$ cat src/rtl/instr_fetch_ctrl_pkg.sv
// ifc_pkg: shared definitions for the instruction fetch sequencer.
//   - ifc_state_e : FSM state encoding (IDLE/FETCH/ISSUE/HALT)
//   - instruction field bit positions within the 16-bit word
//   - default halt opcode, which only matters when IFC_HALT_OPCODE_EN is defined
package ifc_pkg;

  typedef enum logic [1:0] {
    ST_IDLE  = 2'd0,
    ST_FETCH = 2'd1,
    ST_ISSUE = 2'd2,
    ST_HALT  = 2'd3
  } ifc_state_e;

  // Instruction word layout: [15:14] unused, [13:12] reg_sel, [11:8] opcode, [7:0] imm
  localparam int REG_SEL_MSB = 13;
  localparam int REG_SEL_LSB = 12;
  localparam int OPC_MSB     = 11;
  localparam int OPC_LSB     = 8;
  localparam int IMM_MSB     = 7;
  localparam int IMM_LSB     = 0;

  localparam logic [3:0] DEFAULT_HALT_OPCODE = 4'hF;

endpackage

$ cat src/rtl/instr_fetch_ctrl_pc_reg.sv
// ifc_pc_reg: program counter for the fetch sequencer.
// Load priority: reset, start load (START_ADDR), jump load, increment.
// The increment wraps at ROM_DEPTH-1; an out-of-range jump target loads 0.
// Ports:
//   clk, rst    : clock, synchronous active-high reset (pc <= START_ADDR)
//   load_start  : load START_ADDR
//   load_jmp    : load jmp_addr (clamped to 0 when >= ROM_DEPTH)
//   inc         : advance to the next ROM cell with wrap
//   jmp_addr    : jump target
//   pc          : current program counter
module ifc_pc_reg #(
  parameter int                ROM_DEPTH  = 16,
  parameter int                ADDR_W     = 5,
  parameter logic [ADDR_W-1:0] START_ADDR = '0
) (
  input  logic              clk,
  input  logic              rst,
  input  logic              load_start,
  input  logic              load_jmp,
  input  logic              inc,
  input  logic [ADDR_W-1:0] jmp_addr,
  output logic [ADDR_W-1:0] pc
);

  localparam logic [ADDR_W-1:0] LAST_ADDR = ADDR_W'(ROM_DEPTH - 1);

  logic                 jmp_in_range;
  logic [ADDR_W-1:0]    jmp_target;
  logic [ADDR_W-1:0]    pc_next_seq;

  // Compare at 32 bits so a ROM_DEPTH of 2**ADDR_W still behaves correctly.
  assign jmp_in_range = (32'(jmp_addr) < 32'(ROM_DEPTH));
  assign jmp_target   = jmp_in_range ? jmp_addr : '0;
  assign pc_next_seq  = (pc == LAST_ADDR) ? '0 : pc + ADDR_W'(1);

  always_ff @(posedge clk) begin
    if (rst) begin
      pc <= START_ADDR;
    end else if (load_start) begin
      pc <= START_ADDR;
    end else if (load_jmp) begin
      pc <= jmp_target;
    end else if (inc) begin
      pc <= pc_next_seq;
    end
  end

endmodule

$ cat src/rtl/instr_fetch_ctrl.sv
// instr_fetch_ctrl: fetch sequencer for the 16-cell instruction ROM.
// Reads one ROM cell per instruction, latches it, and offers it to the
// execute stage; accepts jump redirects on the handshake.
//
// Optional feature (macro IFC_HALT_OPCODE_EN): an instruction whose opcode
// equals HALT_OPCODE parks the sequencer in HALT after its handshake.
// Without the macro HALT is unreachable and halted is constant 0.
//
// Ports:
//   clk, rst        : clock, synchronous active-high reset
//   start, stop     : begin fetching from START_ADDR / abort to IDLE
//   rom_oe, rom_addr: ROM read strobe and address (addr is 0 when not fetching)
//   rom_data        : ROM cell contents, combinational from rom_addr
//   instr_valid     : instruction/fields are valid (ISSUE state)
//   instr_ready     : execute stage accepts the instruction
//   instr           : latched instruction word
//   reg_sel/opcode/imm : slices of instr
//   jmp_en, jmp_addr: redirect, honoured only on the handshake cycle
//   pc              : address of the next fetch
//   busy, halted    : in FETCH/ISSUE, in HALT
//   state           : debug view of the FSM state (ifc_state_e encoding)
//
// Handshake: an instruction transfers on every rising edge where
// instr_valid && instr_ready are both high. While instr_valid is high and
// instr_ready low, instr and its fields are held unchanged; instr_valid never
// drops without a transfer except on stop or rst.
module instr_fetch_ctrl
  import ifc_pkg::*;
#(
  parameter int                ROM_DEPTH   = 16,
  parameter int                ADDR_W      = 5,
  parameter int                DATA_W      = 16,
  parameter logic [ADDR_W-1:0] START_ADDR  = '0,
  parameter logic [3:0]        HALT_OPCODE = DEFAULT_HALT_OPCODE
) (
  input  logic              clk,
  input  logic              rst,
  input  logic              start,
  input  logic              stop,
  output logic              rom_oe,
  output logic [ADDR_W-1:0] rom_addr,
  input  logic [DATA_W-1:0] rom_data,
  output logic              instr_valid,
  input  logic              instr_ready,
  output logic [DATA_W-1:0] instr,
  output logic [1:0]        reg_sel,
  output logic [3:0]        opcode,
  output logic [7:0]        imm,
  input  logic              jmp_en,
  input  logic [ADDR_W-1:0] jmp_addr,
  output logic [ADDR_W-1:0] pc,
  output logic              busy,
  output logic              halted,
  output logic [1:0]        state
);

  localparam logic [1:0] IDLE  = ST_IDLE;
  localparam logic [1:0] FETCH = ST_FETCH;
  localparam logic [1:0] ISSUE = ST_ISSUE;
  localparam logic [1:0] HALT  = ST_HALT;

`ifdef IFC_HALT_OPCODE_EN
  localparam bit HALT_EN = 1'b1;
`else
  localparam bit HALT_EN = 1'b0;
`endif

  logic [1:0]        state_q;
  logic [1:0]        state_d;
  logic [DATA_W-1:0] instr_q;
  logic              latch_instr;
  logic              pc_load_start;
  logic              pc_load_jmp;
  logic              pc_inc;
  logic              is_halt_instr;

  // With the feature compiled out this is constant 0, so HALT is never entered.
  assign is_halt_instr = HALT_EN && (instr_q[OPC_MSB:OPC_LSB] == HALT_OPCODE);

  // Next-state and PC control. stop always lands in IDLE, but a handshake
  // coinciding with stop still completes (including its jump).
  always_comb begin
    state_d       = state_q;
    latch_instr   = 1'b0;
    pc_load_start = 1'b0;
    pc_load_jmp   = 1'b0;
    pc_inc        = 1'b0;
    case (state_q)
      IDLE: begin
        if (!stop && start) begin
          state_d       = FETCH;
          pc_load_start = 1'b1;
        end
      end
      FETCH: begin
        if (stop) begin
          state_d = IDLE;
        end else begin
          latch_instr = 1'b1;
          pc_inc      = 1'b1;
          state_d     = ISSUE;
        end
      end
      ISSUE: begin
        if (instr_ready) begin
          if (is_halt_instr) begin
            // Jump on a halt handshake is dropped; pc is held.
            state_d = stop ? IDLE : HALT;
          end else begin
            pc_load_jmp = jmp_en;
            state_d     = stop ? IDLE : FETCH;
          end
        end else if (stop) begin
          state_d = IDLE;
        end
      end
      HALT: begin
        if (stop) begin
          state_d = IDLE;
        end else if (start) begin
          state_d       = FETCH;
          pc_load_start = 1'b1;
        end
      end
      default: state_d = IDLE;
    endcase
  end

  always_ff @(posedge clk) begin
    if (rst) begin
      state_q <= IDLE;
      instr_q <= '0;
    end else begin
      state_q <= state_d;
      if (latch_instr) begin
        instr_q <= rom_data;
      end
    end
  end

  ifc_pc_reg #(
    .ROM_DEPTH  (ROM_DEPTH),
    .ADDR_W     (ADDR_W),
    .START_ADDR (START_ADDR)
  ) u_pc_reg (
    .clk        (clk),
    .rst        (rst),
    .load_start (pc_load_start),
    .load_jmp   (pc_load_jmp),
    .inc        (pc_inc),
    .jmp_addr   (jmp_addr),
    .pc         (pc)
  );

  assign rom_oe      = (state_q == FETCH);
  assign rom_addr    = (state_q == FETCH) ? pc : '0;
  assign instr_valid = (state_q == ISSUE);
  assign busy        = (state_q == FETCH) || (state_q == ISSUE);
  assign halted      = HALT_EN && (state_q == HALT);
  assign state       = state_q;

  assign instr   = instr_q;
  assign reg_sel = instr_q[REG_SEL_MSB:REG_SEL_LSB];
  assign opcode  = instr_q[OPC_MSB:OPC_LSB];
  assign imm     = instr_q[IMM_MSB:IMM_LSB];

endmodule

$ cat config.mk
export PLATFORM = asap7
export DESIGN_NAME = instr_fetch_ctrl
export DESIGN_NICKNAME = d
export VERILOG_FILES = /design/src/rtl/instr_fetch_ctrl_pkg.sv /design/src/rtl/instr_fetch_ctrl_pc_reg.sv /design/src/rtl/instr_fetch_ctrl.sv
export SDC_FILE = /design/constraint.sdc
export NUM_CORES = 1
export LEC_CHECK = 0
export BUFFER_PORTS_ARGS = -buffer_cell BUFx2_ASAP7_75t_R
export CAP_MARGIN = 10
export CORE_UTILIZATION = 35
export CORNER = TC
export DETAILED_ROUTE_END_ITERATION = 7
export SYNTH_ARGS = -nofsm -noshare
export SYNTH_HDL_FRONTEND = slang
export SYNTH_SLANG_ARGS = --single-unit
$ cat constraint.sdc
# times in ps, capacitances in fF
create_clock -name clk -period 279 [get_ports clk]
set_input_delay 55.8 -clock clk [delete_from_list [all_inputs] [get_ports clk]]
set_output_delay 55.8 -clock clk [all_outputs]
set_load 5 [all_outputs]
$ cat asap7_excerpts/config.mk
# Some lines of asap7/config.mk
# The design's config.mk overrides what is set with ?=.
export DONT_USE_CELLS          = *x1p*_ASAP7* *xp*_ASAP7*
export DONT_USE_CELLS          += SDF* ICG*
export MIN_ROUTING_LAYER       ?= M2
export MIN_CLK_ROUTING_LAYER   ?= M4
export MAX_ROUTING_LAYER       ?= M7
$ cat asap7_excerpts/tech.lef
# Some lines of asap7/lef/asap7_tech_1x_201209.lef
LAYER M2
  TYPE ROUTING ;
  DIRECTION HORIZONTAL ;
  WIDTH 0.018 ;
  PITCH 0.045 0.036 ;
END M2
LAYER M3
  TYPE ROUTING ;
  DIRECTION VERTICAL ;
  PITCH 0.036 ;
  WIDTH 0.018 ;
END M3
LAYER M4
  TYPE ROUTING ;
  DIRECTION HORIZONTAL ;
  PITCH 0.048 ;
  WIDTH 0.024 ;
END M4
LAYER M5
  TYPE ROUTING ;
  DIRECTION VERTICAL ;
  PITCH 0.048 ;
  WIDTH 0.024 ;
END M5
LAYER M6
  TYPE ROUTING ;
  DIRECTION HORIZONTAL ;
  PITCH 0.064 ;
  WIDTH 0.032 ;
END M6
LAYER M7
  TYPE ROUTING ;
  DIRECTION VERTICAL ;
  PITCH 0.064 ;
  WIDTH 0.032 ;
  TYPE ROUTING ;
  DIRECTION VERTICAL ;
END M7
# Some lines of asap7/lef/asap7sc7p5t_28_R_1x_220121a.lef
SITE asap7sc7p5t
  CLASS CORE ;
  SIZE 0.054 BY 0.270 ;
END asap7sc7p5t
$ cat asap7_excerpts/setRC.tcl
# Some lines of asap7/setRC.tcl
# Resistance in kohm and capacitance in fF, per um of wire. Final timing uses extracted values instead.
set_layer_rc -layer M2 -resistance 4.62311E-02 -capacitance 1.84542E-01
set_layer_rc -layer M3 -resistance 3.63251E-02 -capacitance 1.53955E-01
set_layer_rc -layer M4 -resistance 2.03083E-02 -capacitance 1.89434E-01
set_layer_rc -layer M5 -resistance 1.93005E-02 -capacitance 1.71593E-01
set_layer_rc -layer M6 -resistance 1.18619E-02 -capacitance 1.76146E-01
set_layer_rc -layer M7 -resistance 1.25311E-02 -capacitance 1.47030E-01
set_wire_rc -signal -resistance 3.23151E-02 -capacitance 1.73323E-01
set_wire_rc -clock -resistance 5.13971E-02 -capacitance 1.44549E-01
$ cat asap7_excerpts/cells.lib
/* Excerpt of the cell library that the flow read, with its values unchanged. It holds, for a
   selection of cell families, the type with the most total area after synthesis of the first run.
   It also covers part of the worst setup path after synthesis of the first run. Some of that path's
   arcs have their delay table, with only the index points near the path's slews and loads. The
   other tables are samples, cut to their first index points. All files have the units and
   conditions of the first. Everything else is left out. */
/* asap7/lib/NLDM/asap7sc7p5t_INVBUF_RVT_TT_nldm_220122.lib.gz */
library (asap7sc7p5t_INVBUF_RVT_TT_nldm_211120) {
  delay_model : table_lookup;
  capacitive_load_unit (1,ff);
  leakage_power_unit : "1pW";
  time_unit : "1ps";
  voltage_unit : "1V";
  nom_temperature : 25;
  nom_voltage : 0.7;
  operating_conditions (PVT_0P7V_25C) {
    process : 1;
    temperature : 25;
    voltage : 0.7;
  }
  lu_table_template (delay_template_7x7_x1) {
    variable_1 : input_net_transition;
    variable_2 : total_output_net_capacitance;
  }
  cell (BUFx6f_ASAP7_75t_R) {
    area : 0.1458;
    pin (Y) {
      direction : output;
      function : "A";
      timing () {
        related_pin : "A";
        timing_sense : positive_unate;
        timing_type : combinational;
        cell_fall (delay_template_7x7_x1) {
          index_1 ("10, 20");
          index_2 ("5.76, 11.52");
          values ( \
            "19.9362, 23.7036", \
            "23.4789, 27.2467" \
          );
        }
      }
    }
    pin (A) {
      direction : input;
      capacitance : 1.20287;
    }
  }
  cell (INVx2_ASAP7_75t_R) {
    area : 0.05832;
    pin (Y) {
      direction : output;
      function : "!A";
      timing () {
        related_pin : "A";
        timing_sense : negative_unate;
        timing_type : combinational;
        cell_fall (delay_template_7x7_x1) {
          index_1 ("10, 20, 40");
          index_2 ("5.76, 11.52");
          values ( \
            "14.5092, 23.8839", \
            "18.1067, 27.4291", \
            "24.2315, 34.7631" \
          );
        }
      }
    }
    pin (A) {
      direction : input;
      capacitance : 1.19281;
    }
  }
}
/* asap7/lib/NLDM/asap7sc7p5t_OA_RVT_TT_nldm_211120.lib.gz */
library (asap7sc7p5t_OA_RVT_TT_nldm_211120) {
  power_lut_template (power_template_7x7_x1) {
    variable_1 : input_transition_time;
    variable_2 : total_output_net_capacitance;
  }
  cell (OA211x2_ASAP7_75t_R) {
    area : 0.11664;
    leakage_power () {
      value : 158.446;
    }
    pin (Y) {
      direction : output;
      function : "(A1 * B * C) + (A2 * B * C)";
      internal_power () {
        related_pin : "C";
        when : "(!A1 * A2 * B)";
        rise_power (power_template_7x7_x1) {
          index_1 ("5, 10");
          index_2 ("1.44, 2.88");
          values ( \
            "0.182451, 0.188444", \
            "0.18054, 0.186668" \
          );
        }
      }
    }
    pin (A1) {
      direction : input;
      capacitance : 0.488092;
    }
    pin (A2) {
      direction : input;
      capacitance : 0.516908;
    }
    pin (B) {
      direction : input;
      capacitance : 0.393812;
    }
    pin (C) {
      direction : input;
      capacitance : 0.404454;
    }
  }
}
/* asap7/lib/NLDM/asap7sc7p5t_SEQ_RVT_TT_nldm_220123.lib */
library (asap7sc7p5t_SEQ_RVT_TT_nldm_220123) {
  lu_table_template (delay_template_7x7) {
    variable_1 : input_net_transition;
    variable_2 : total_output_net_capacitance;
  }
  power_lut_template (passive_power_template_7x1) {
    variable_1 : input_transition_time;
  }
  cell (DFFHQNx1_ASAP7_75t_R) {
    area : 0.2916;
    leakage_power () {
      value : 229.737;
    }
    pin (QN) {
      direction : output;
      function : "IQN";
      timing () {
        related_pin : "CLK";
        timing_sense : non_unate;
        timing_type : rising_edge;
        cell_rise (delay_template_7x7) {
          index_1 ("5, 10");
          index_2 ("1.44, 2.88");
          values ( \
            "51.7585, 59.6949", \
            "53.4897, 61.4278" \
          );
        }
      }
    }
    pin (CLK) {
      direction : input;
      capacitance : 0.474736;
      internal_power () {
        when : "(!D * !QN)";
        fall_power (passive_power_template_7x1) {
          index_1 ("5, 10");
          values ( \
            "0.573837, 0.570405" \
          );
        }
      }
    }
    pin (D) {
      direction : input;
      capacitance : 0.558822;
    }
    ff (IQN,IQNN) {
      clocked_on : "CLK";
      next_state : "!D";
    }
  }
}
/* asap7/lib/NLDM/asap7sc7p5t_SIMPLE_RVT_TT_nldm_211120.lib.gz */
library (asap7sc7p5t_SIMPLE_RVT_TT_nldm_211120) {
  lu_table_template (delay_template_7x7_x1) {
    variable_1 : input_net_transition;
    variable_2 : total_output_net_capacitance;
  }
  cell (NAND2x1_ASAP7_75t_R) {
    area : 0.08748;
    leakage_power () {
      value : 91.2355;
    }
    pin (Y) {
      direction : output;
      function : "(!A) + (!B)";
      timing () {
        related_pin : "B";
        timing_sense : negative_unate;
        timing_type : combinational;
        cell_rise (delay_template_7x7_x1) {
          index_1 ("10, 20");
          index_2 ("0.72, 1.44, 2.88");
          values ( \
            "10.162, 13.1686, 19.0423", \
            "13.3084, 16.7799, 22.6515" \
          );
        }
      }
    }
    pin (A) {
      direction : input;
      capacitance : 0.990183;
    }
    pin (B) {
      direction : input;
      capacitance : 0.990331;
    }
  }
}
Word level (Yosys, flattened, before mapping):

Index checks and enable logic that the tools add are counted.

* register bits after elaboration: 23
* output and inout bits: 46
* input port bits: 27
* logic and storage cells: 40

* add/sub/neg operators: 1
* reduce and logical (&&, ||, !) cells: 7
* mux-type cells: 21
* eq/ne operators: 7
* order comparisons: 1

Operators by type and width (number)
* $mux W5: 5
* $mux W2: 6
* $mux W1: 8
* $pmux W2 S4: 1
* $add A5 B1 Y5 const B: 1
* $eq A5 B4 Y1 const B: 1
* $lt A5 B5 Y1 const B: 1
* $eq A2 B2 Y1 const B: 2
* $ne A3 B2 Y1 const B: 1
* $ne A3 B3 Y1 const B: 1
* $reduce_and A3 Y1: 1
* $eq A2 B1 Y1 const B: 1
* $logic_not A2 Y1: 1
* $ne A2 B2 Y1 const B: 1
* $pmux W1 S2: 1
* $reduce_bool A2 Y1: 1
* $reduce_or A2 Y1: 1
* $logic_and A1 B1 Y1: 1
* $logic_not A1 Y1: 1
* $logic_or A1 B1 Y1: 1

Depth between registers and ports, before layout:

Gate-level depths: netlist of the first run.

* word-level depth: 5
* gate-level depth with buffers: 6
* depth with buffers taken out: 4

Cells and area by module:

Synthesis of the first run repeated with hierarchy kept, for this count alone.

* cell total of the unflattened synthesis: 152
* area, all modules: 18.429 µm²

By module, submodules not included
* instr_fetch_ctrl: times used 1, cells each 115, area each 14.070 µm², sequential area each 5.249 µm²
* ifc_pc_reg: times used 1, cells each 37, area each 4.359 µm², sequential area each 1.458 µm²

Least setup slack after synthesis of the first run:

Ideal clock, no wire load.

* kind: reg2reg
* start: register state_q[1] (netlist: state[1])
* end: register instr_q[15] (netlist: instr[15])
* data arrival time: 200.6 ps
* setup time: 20.1 ps
* stages on the path, launching flop included: 7
* path buffers: 2
* required time: 258.9 ps
* path slack: 58.2 ps
* clock period less this slack: 220.8 ps
* cells stage by stage: DFFHQNx1 INVx2 OR3x1 BUFx6f BUFx6f NAND2x1 OA211x2

* word-level cells in the longest chain between the ends: 2

RTL lines
* start: declaration: RTL line instr_fetch_ctrl.sv:68 `logic [1:0] state_q;`
* start signal: assignment: RTL line instr_fetch_ctrl.sv:134 `state_q <= state_d;`
* $eq A2 B1 Y1: RTL line instr_fetch_ctrl.sv:88 `case (state_q)`
* $mux W1: RTL line instr_fetch_ctrl.sv:88
* end signal: assignment: RTL line instr_fetch_ctrl.sv:136 `instr_q <= rom_data;`
* end: declaration: RTL line instr_fetch_ctrl.sv:70 `logic [DATA_W-1:0] instr_q;`

Every way passes these cells.
A chain may end at the register's enable or synchronous reset.

Worst setup path after layout of the first run:

* start: register state_q[0] (netlist: state[0])
* end: output port rom_addr[0]

* word-level cells in the longest chain between the ends: 2

RTL lines
* $eq A2 B1 Y1: RTL line instr_fetch_ctrl.sv:156 `assign rom_addr = (state_q == FETCH) ? pc : '0;`
* $mux W5: RTL line instr_fetch_ctrl.sv:156
* end: declaration: RTL line instr_fetch_ctrl.sv:41 `output logic [ADDR_W-1:0] rom_addr,`

Every way passes these cells.

Use of the excerpt's cells after synthesis of the first run:

Cells by type
* DFFHQNx1: number 23, total area 6.707 µm²
* OA211x2: number 18, total area 2.100 µm²
* NAND2x1: number 20, total area 1.750 µm²
* BUFx6f: number 4, total area 0.583 µm²
* INVx2: number 1, total area 0.058 µm²
* other types (22): number 82, total area 6.721 µm²
* all cells: number 148, total area 17.919 µm²

Worst setup path after synthesis of the first run, arc by arc:

Ideal clock, no wire load.

* kind: reg2reg
* clock arrival at the launching flip-flop: 0.0 ps

Arcs
* DFFHQNx1: arc CLK->QN, transitions rise->rise, input slew 0.0 ps, fanout 2, load capacitance 2.20 fF, cell delay 54.2 ps, arrival at the output 54.2 ps
* INVx2: arc A->Y, transitions rise->fall, input slew 31.3 ps, fanout 8, load capacitance 8.84 fF, cell delay 26.9 ps, arrival at the output 81.1 ps
* OR3x1: arc A->Y, transitions fall->fall, input slew 34.7 ps, fanout 1, load capacitance 1.20 fF, cell delay 36.1 ps, arrival at the output 117.2 ps
* BUFx6f: arc A->Y, transitions fall->fall, input slew 15.7 ps, fanout 7, load capacitance 6.72 fF, cell delay 22.6 ps, arrival at the output 139.8 ps
* BUFx6f: arc A->Y, transitions fall->fall, input slew 12.4 ps, fanout 10, load capacitance 9.90 fF, cell delay 23.5 ps, arrival at the output 163.3 ps
* NAND2x1: arc B->Y, transitions fall->rise, input slew 15.9 ps, fanout 1, load capacitance 0.39 fF, cell delay 10.5 ps, arrival at the output 173.9 ps
* OA211x2: arc B->Y, transitions rise->rise, input slew 14.8 ps, fanout 1, load capacitance 0.56 fF, cell delay 26.8 ps, arrival at the output 200.6 ps

* data arrival time: 200.6 ps
* required time: 258.9 ps
* path slack: 58.2 ps

==> results of run 1 <==
## metrics by stage
step / setup slack [ps] / instances / area (µm²) / power [mW] / hold WS, ps
6_report: 15.7 / 257 / 23.3 / 0.187 / 11.6
5_1_grt: 8.49 / 257 / 23.3 / 0.193 / 7.75
4_1_cts: 14.7 / 257 / 23.3 / 0.189 / 10.3
3_5_place_dp: 40.5 / 252 / 22.8 / 0.148 / 63.6
3_3_place_gp: 41.4 / 252 / 22.8 / 0.148 / 64.1
2_1_floorplan: 58.2 / 148 / 17.9 / 0.137 / 51.5
## worst max-delay path: stages, from the launching register on
cell and delay [ps]:
DFFHQNx2 69, BUFx6f 26, INVx11 9, AND3x1 25, BUFx2 28
## worst min-delay path by stage
stage,from,to,slack [ps],cells past startpoint
final,rst,state[1]$_SDFFE_PP0P_,12,2
after global placement,u_pc_reg.pc[4]$_SDFFE_PP0P_,u_pc_reg.pc[4]$_SDFFE_PP0P_,64,2
after floorplan,rst,state[1]$_SDFFE_PP0P_,51,1
after CTS,rst,state[1]$_SDFFE_PP0P_,10,2
after detailed placement,u_pc_reg.pc[4]$_SDFFE_PP0P_,u_pc_reg.pc[4]$_SDFFE_PP0P_,64,2
after global routing,rst,state[1]$_SDFFE_PP0P_,8,2
## sequential cells by signal, summed over array words and instances (netlist names)
name / cells
u_pc_reg.pc: 5
state: 2
instr: 16
## routing by layer
layer / up-vias / part of all wire, % / GRT usage (%) / wire (µm)
M1: 577 / - / - / -
M2: 687 / 44 / 12.2 / 156
M3: 106 / 37 / 8.20 / 133
M4: 40 / 9.8 / 2.16 / 35
M5: 0 / 9.0 / 3.70 / 32
M6: 0 / 0 / 0 / 0
M7: - / 0 / 0 / 0
## area by class of cell
| cell class | instances | area share (%) |
|---|---|---|
| well taps | 52 | 6.52 |
| multi-input cells | 72 | 32.4 |
| inverters | 29 | 6.14 |
| flip-flops and latches | 23 | 28.9 |
| clock buffers | 4 | 1.25 |
| repair buffers | 76 | 24.6 |
| tie cells | 1 | 0.188 |
## cell families (layout without fill, tap and decap cells)
family	count (synthesis)	after routing	share of synthesized area, %
other cells	1	1	0.244
compound gates	27	27	18.1
simple gates	44	44	22.9
buf+inv	52	109	20.3
flops	23	23	37.4
xor+xnor	1	1	0.976
## where the power goes
part | leakage, nW | switching (mW) | internal (mW) | total [mW]
Clock | 0.273 | 0.0286 | 0.0147 | 0.0433
Combinational | 17.7 | 0.0233 | 0.0173 | 0.0406
Sequential | 5.13 | 0.00206 | 0.101 | 0.103
## timing repair
item	CTS	global route
gates resized for setup	1	0
setup endpoints to repair	2	0
setup buffers	1	0
## placed cells by master (no fill, tap or decap), drive strengths merged
cell,netlist,final
AO21,2,2
AND4,3,3
OR2,2,2
OA211,18,18
OR3,2,2
NAND3,2,2
DFFHQN,23,23
AO31,1,1
NAND2,20,20
BUF,23,80
OR5,1,1
AND2,1,1
XOR2,1,1
INV,29,29
OAI22,1,1
OA21,4,4
OR4,2,2
AOI211,1,1
AND3,11,11
TIELO,1,1
==> flow_summary.yaml, run 1 <==
placement:
  numPortBuffers: 71
  place.gp.congestion: 0.504
  dpl.hpwl_um: 280
yosys:
  async_flop_share_pct: 0
  syn_area_um2: 17.9
  synth_common_cells: "INVx1, DFFHQNx1, NAND2x1"
  synth_area_per_cell_um2: 0.121
  synth_top_area_share_pct: 37.4
  yosysWarnings: 1
  synth_nets: 175
  ys_ff_latch: 23
  yosysMostFrequentCell: "INVx1"
  synth.area.top_cells: "DFFHQNx1, OA211x2, NAND2x1, INVx1, BUFx2"
  synth_cells: 148
  synth_top_area_cell: "DFFHQNx1"
  yosysSeqAreaShare_pct: 37.4
  ys_types: 27
  yosys_most_used_dff: "DFFHQNx1"
final_layout:
  fill_cells: 286
  seqCellArea_um2: 6.72
  antennaDiodeCount: 0
  nNetsFinal: 233
  area_growth_pct: 29.8
  drive_gt1_share_pct: 53.7
  final_util_pct: 46.5
  multi_input_area_um2: 7.52
timing:
  tns_ps: 0
  setup_violations: 0
  max_clock_freq_ghz: 3.80
  period_minus_slack_ps: 263
  worst_pin_slew_ps: 70.8
  slew_headroom_pct: 77.9
  drv_slew: 0
  finalCritPeriodShare_pct: 94.4
  rsz0062_at_grt: "false"
  fin_skew_ps: 4.20
  hold_viol: 0
critical_path:
  required_ps: 223
  r2r_start: "state[0]$_SDFFE_PP0P_"
  path_class: "reg -> out"
  critPathLaunchType: "register"
  r2r-end: "u_pc_reg.pc[1]$_SDFFE_PP0P_"
  arrival_ps: 207
  endpoint: "rom_addr[0]"
  reg2reg_setup_slack_ps: 49
  critPathCaptureType: "output port"
  r2r_cells: 5
  worstSetupStartpoint: "state[0]$_SDFFE_PP0P_"
  cp_max_fo: 10
clocking:
  clk_pin_slew_ps: 38
  cts_sinks: 23
  cts-buffers-inserted: 3
  clockBufferDepth: 2
  clock_latency_ps: 48
  cts_tree: "done"
  hold_buffers: 0
  htreeDepth: 1
  root_buffer: "BUFx2"
hold_path:
  worst_hold_path_type: "in -> reg"
status:
  status: "completed"
route:
  route.detailed.drc: 0
  firstDrtPassIters: 2
  via_per_inst: 5.49
  routedWlPerCell_um: 1.39
  finalWirelength_um: 357
  drtIter0Drc: 22
  num_vias: 1410
  antenna_left: 0
pwr:
  power_density_nw_per_um2: 8040
  ir_drop_mv: 1.69
  p_leak_nw: 23.1
global_routing:
  grt.overflow.total: 0
  grt_max_degree: 35
  grt_pass1_vias: 1305
  grt_pass1_wl_um: 580
  grt_usage_pct: 5.28
floorplanning:
  dieWidth_um: 9.16
  start_util_pct: 35.8
  rows: 26
  num_io_pins: 73
  die-area_um2: 83.8
  die_y_um: 9.16
  fp.coreArea_um2: 50.0
flow_run:
  maxCapViolations: 0
(Power assumes the default switching activity.)
==> run 2: changes to the inputs <==
==> constraint.sdc (replaced) <==
# times in ps, capacitances in fF
create_clock -name clk -period 279 [get_ports clk]
set_input_delay 27.9 -clock clk [delete_from_list [all_inputs] [get_ports clk]]
set_output_delay 27.9 -clock clk [all_outputs]
set_load 5 [all_outputs]
==> run 2 against run 1 <==
Critical path type is now reg -> reg; utilization rose by 1.3 points; largest power group unchanged; critical endpoint is now u_pc_reg.pc[2]$_SDFFE_PP0P_; largest cell class unchanged; worst hold slack got worse by 8.7 ps; cell count rose by 2.3%; wire length rose by 3.6%; critical path depth rose by 1.
==> flow_summary.yaml, run 2 (synthesis gave the netlist of run 1 again) <==
timing:
  hold_ws_ps: 2.94
  max_clock_freq_ghz: 4.01
  slew_headroom_pct: 66.5
  fin_skew_ps: 4.92
  hold_viol: 0
  tns_ps: 0
  worst_pin_slew_ps: 107
  finalCritPeriodShare_pct: 89.3
  drv_slew: 0
  setup_violations: 0
  rsz0062_at_grt: "false"
  period_minus_slack_ps: 249
floorplanning:
  fp.coreArea_um2: 50.0
  die-area_um2: 83.8
  dieWidth_um: 9.16
  die_y_um: 9.16
  rows: 26
  start_util_pct: 35.8
  num_io_pins: 73
final_layout:
  antennaDiodeCount: 0
  fill_cells: 279
  final_common_cell: "BUFx2"
  layout_common_cells: "BUFx2, INVx1, DFFHQNx1"
  largest_reg_flops: 16
  fin_area_um2: 23.9
  drive_gt1_share_pct: 54.5
  area_growth_pct: 33.4
  nNetsFinal: 239
critical_path:
  crit_family: "buffers and inverters"
  crit_cells: 5
  cpPeakStageDelay_ps: 56
  required_ps: 317
  critPathMostFrequentCell: "BUFx3"
  cp_max_fo: 34
  path_class: "reg -> reg"
  critPathLaunchType: "register"
  critPathCaptureType: "register"
  arrival_ps: 287
  crit_slowest_cell: "DFFHQNx1"
  path_buf_inv: 2
  r2r_cells: 5
  path_cells: "BUFx3 > OR3x1 > BUFx3 > NAND3x1 > OA211x2"
placement:
  place_area_um2: 22.7
  numPortBuffers: 71
  place.gp.congestion: 0.502
  dpl.hpwl_um: 285
route:
  routedWlPerCell_um: 1.41
  via_per_inst: 5.43
  finalWirelength_um: 370
  firstDrtPassIters: 3
  drtIter0Drc: 27
  wl_m3_um: 147
  wl_m2_um: 158
  antenna_left: 0
  dr_wl_m4_um: 31
  num_vias: 1428
  route.detailed.drc: 0
pwr:
  ir_drop_mv: 3.01
  power_density_nw_per_um2: 9310
  p_leak_nw: 23.7
  pwr-share-seq_pct: 46.2
  p_sw_mw: 0.0571
  pwr-share-comb_pct: 18.7
  clkPwrFrac_pct: 35.1
  p_int_mw: 0.165
  p_sw_share_pct: 25.7
clocking:
  clock_latency_ps: 50
  cts_tree: "done"
  clk_pin_slew_ps: 43
  cts-buffers-inserted: 3
  clockBufferDepth: 2
  postCtsSetupBuffers: 0
  cts_sinks: 23
  htreeDepth: 1
  root_buffer: "BUFx2"
global_routing:
  grt_max_degree: 35
  grt.overflow.total: 0
  grt_pass1_wl_um: 598
  grt_usage_pct: 5.35
  grt_pass1_vias: 1325
hold_path:
  min_path_cells: 2
  worst_hold_path_type: "in -> reg"
status:
  status: "completed"
flow_run:
  maxCapViolations: 0
## run 2: cell type report
cell class                      count  area, µm²  area share, %
Clock buffer                        4      0.656           2.75
Sequential cell                    23       6.71           28.1
Timing Repair Buffer               82       6.02           25.2
Tap cell                           52       1.52           6.35
Tie cell                            1     0.0437          0.183
Inverter                           29       1.43           5.98
Multi-Input combinational cell     72       7.52           31.5
## run 2: stage by stage
step / total power [mW] / cells / setup slack (ps) / util (%)
floorplan: 0.137 / 148 / 58.2 / -
finish: 0.223 / 263 / 29.9 / 47.8
CTS: 0.223 / 258 / 24.6 / 47.0
detailed placement: 0.147 / 251 / 29.6 / 45.3
global placement: 0.147 / 251 / 31.5 / 45.3
global route: 0.228 / 263 / 16.7 / 47.8
## run 2: worst paths after layout
kind	from	endpoint	slack, ps
worst max-delay path	state[0]$_SDFFE_PP0P_	u_pc_reg.pc[2]$_SDFFE_PP0P_	30
worst min-delay path	rom_data[14]	instr[14]$_SDFFE_PP0P_	3
worst max register to register	state[0]$_SDFFE_PP0P_	u_pc_reg.pc[2]$_SDFFE_PP0P_	30
worst min register to register	u_pc_reg.pc[4]$_SDFFE_PP0P_	u_pc_reg.pc[4]$_SDFFE_PP0P_	62
## run 2: layer usage
layer,up-vias,track usage (%),share of wire [%]
M2,703,12.7,43
M5,0,3.55,8.9
M4,37,1.68,8.4
M1,589,-,-
M3,99,8.54,40
M6,0,0,0
M7,-,0,0
## run 2: power by group through the flow
stage / Combinational (mW) / Clock [mW] / Sequential (mW)
after floorplan: 0.0295 / 0 / 0.107
after global placement: 0.0399 / 0 / 0.107
after detailed placement: 0.0399 / 0 / 0.107
after CTS: 0.0406 / 0.0796 / 0.103
after global routing: 0.0432 / 0.0820 / 0.103
final: 0.0415 / 0.0782 / 0.103
## run 2: timing repair
item | CTS | global route
hold endpoints to repair | 1 | 5
hold buffers | 3 | 5
resized for setup | 0 | 0
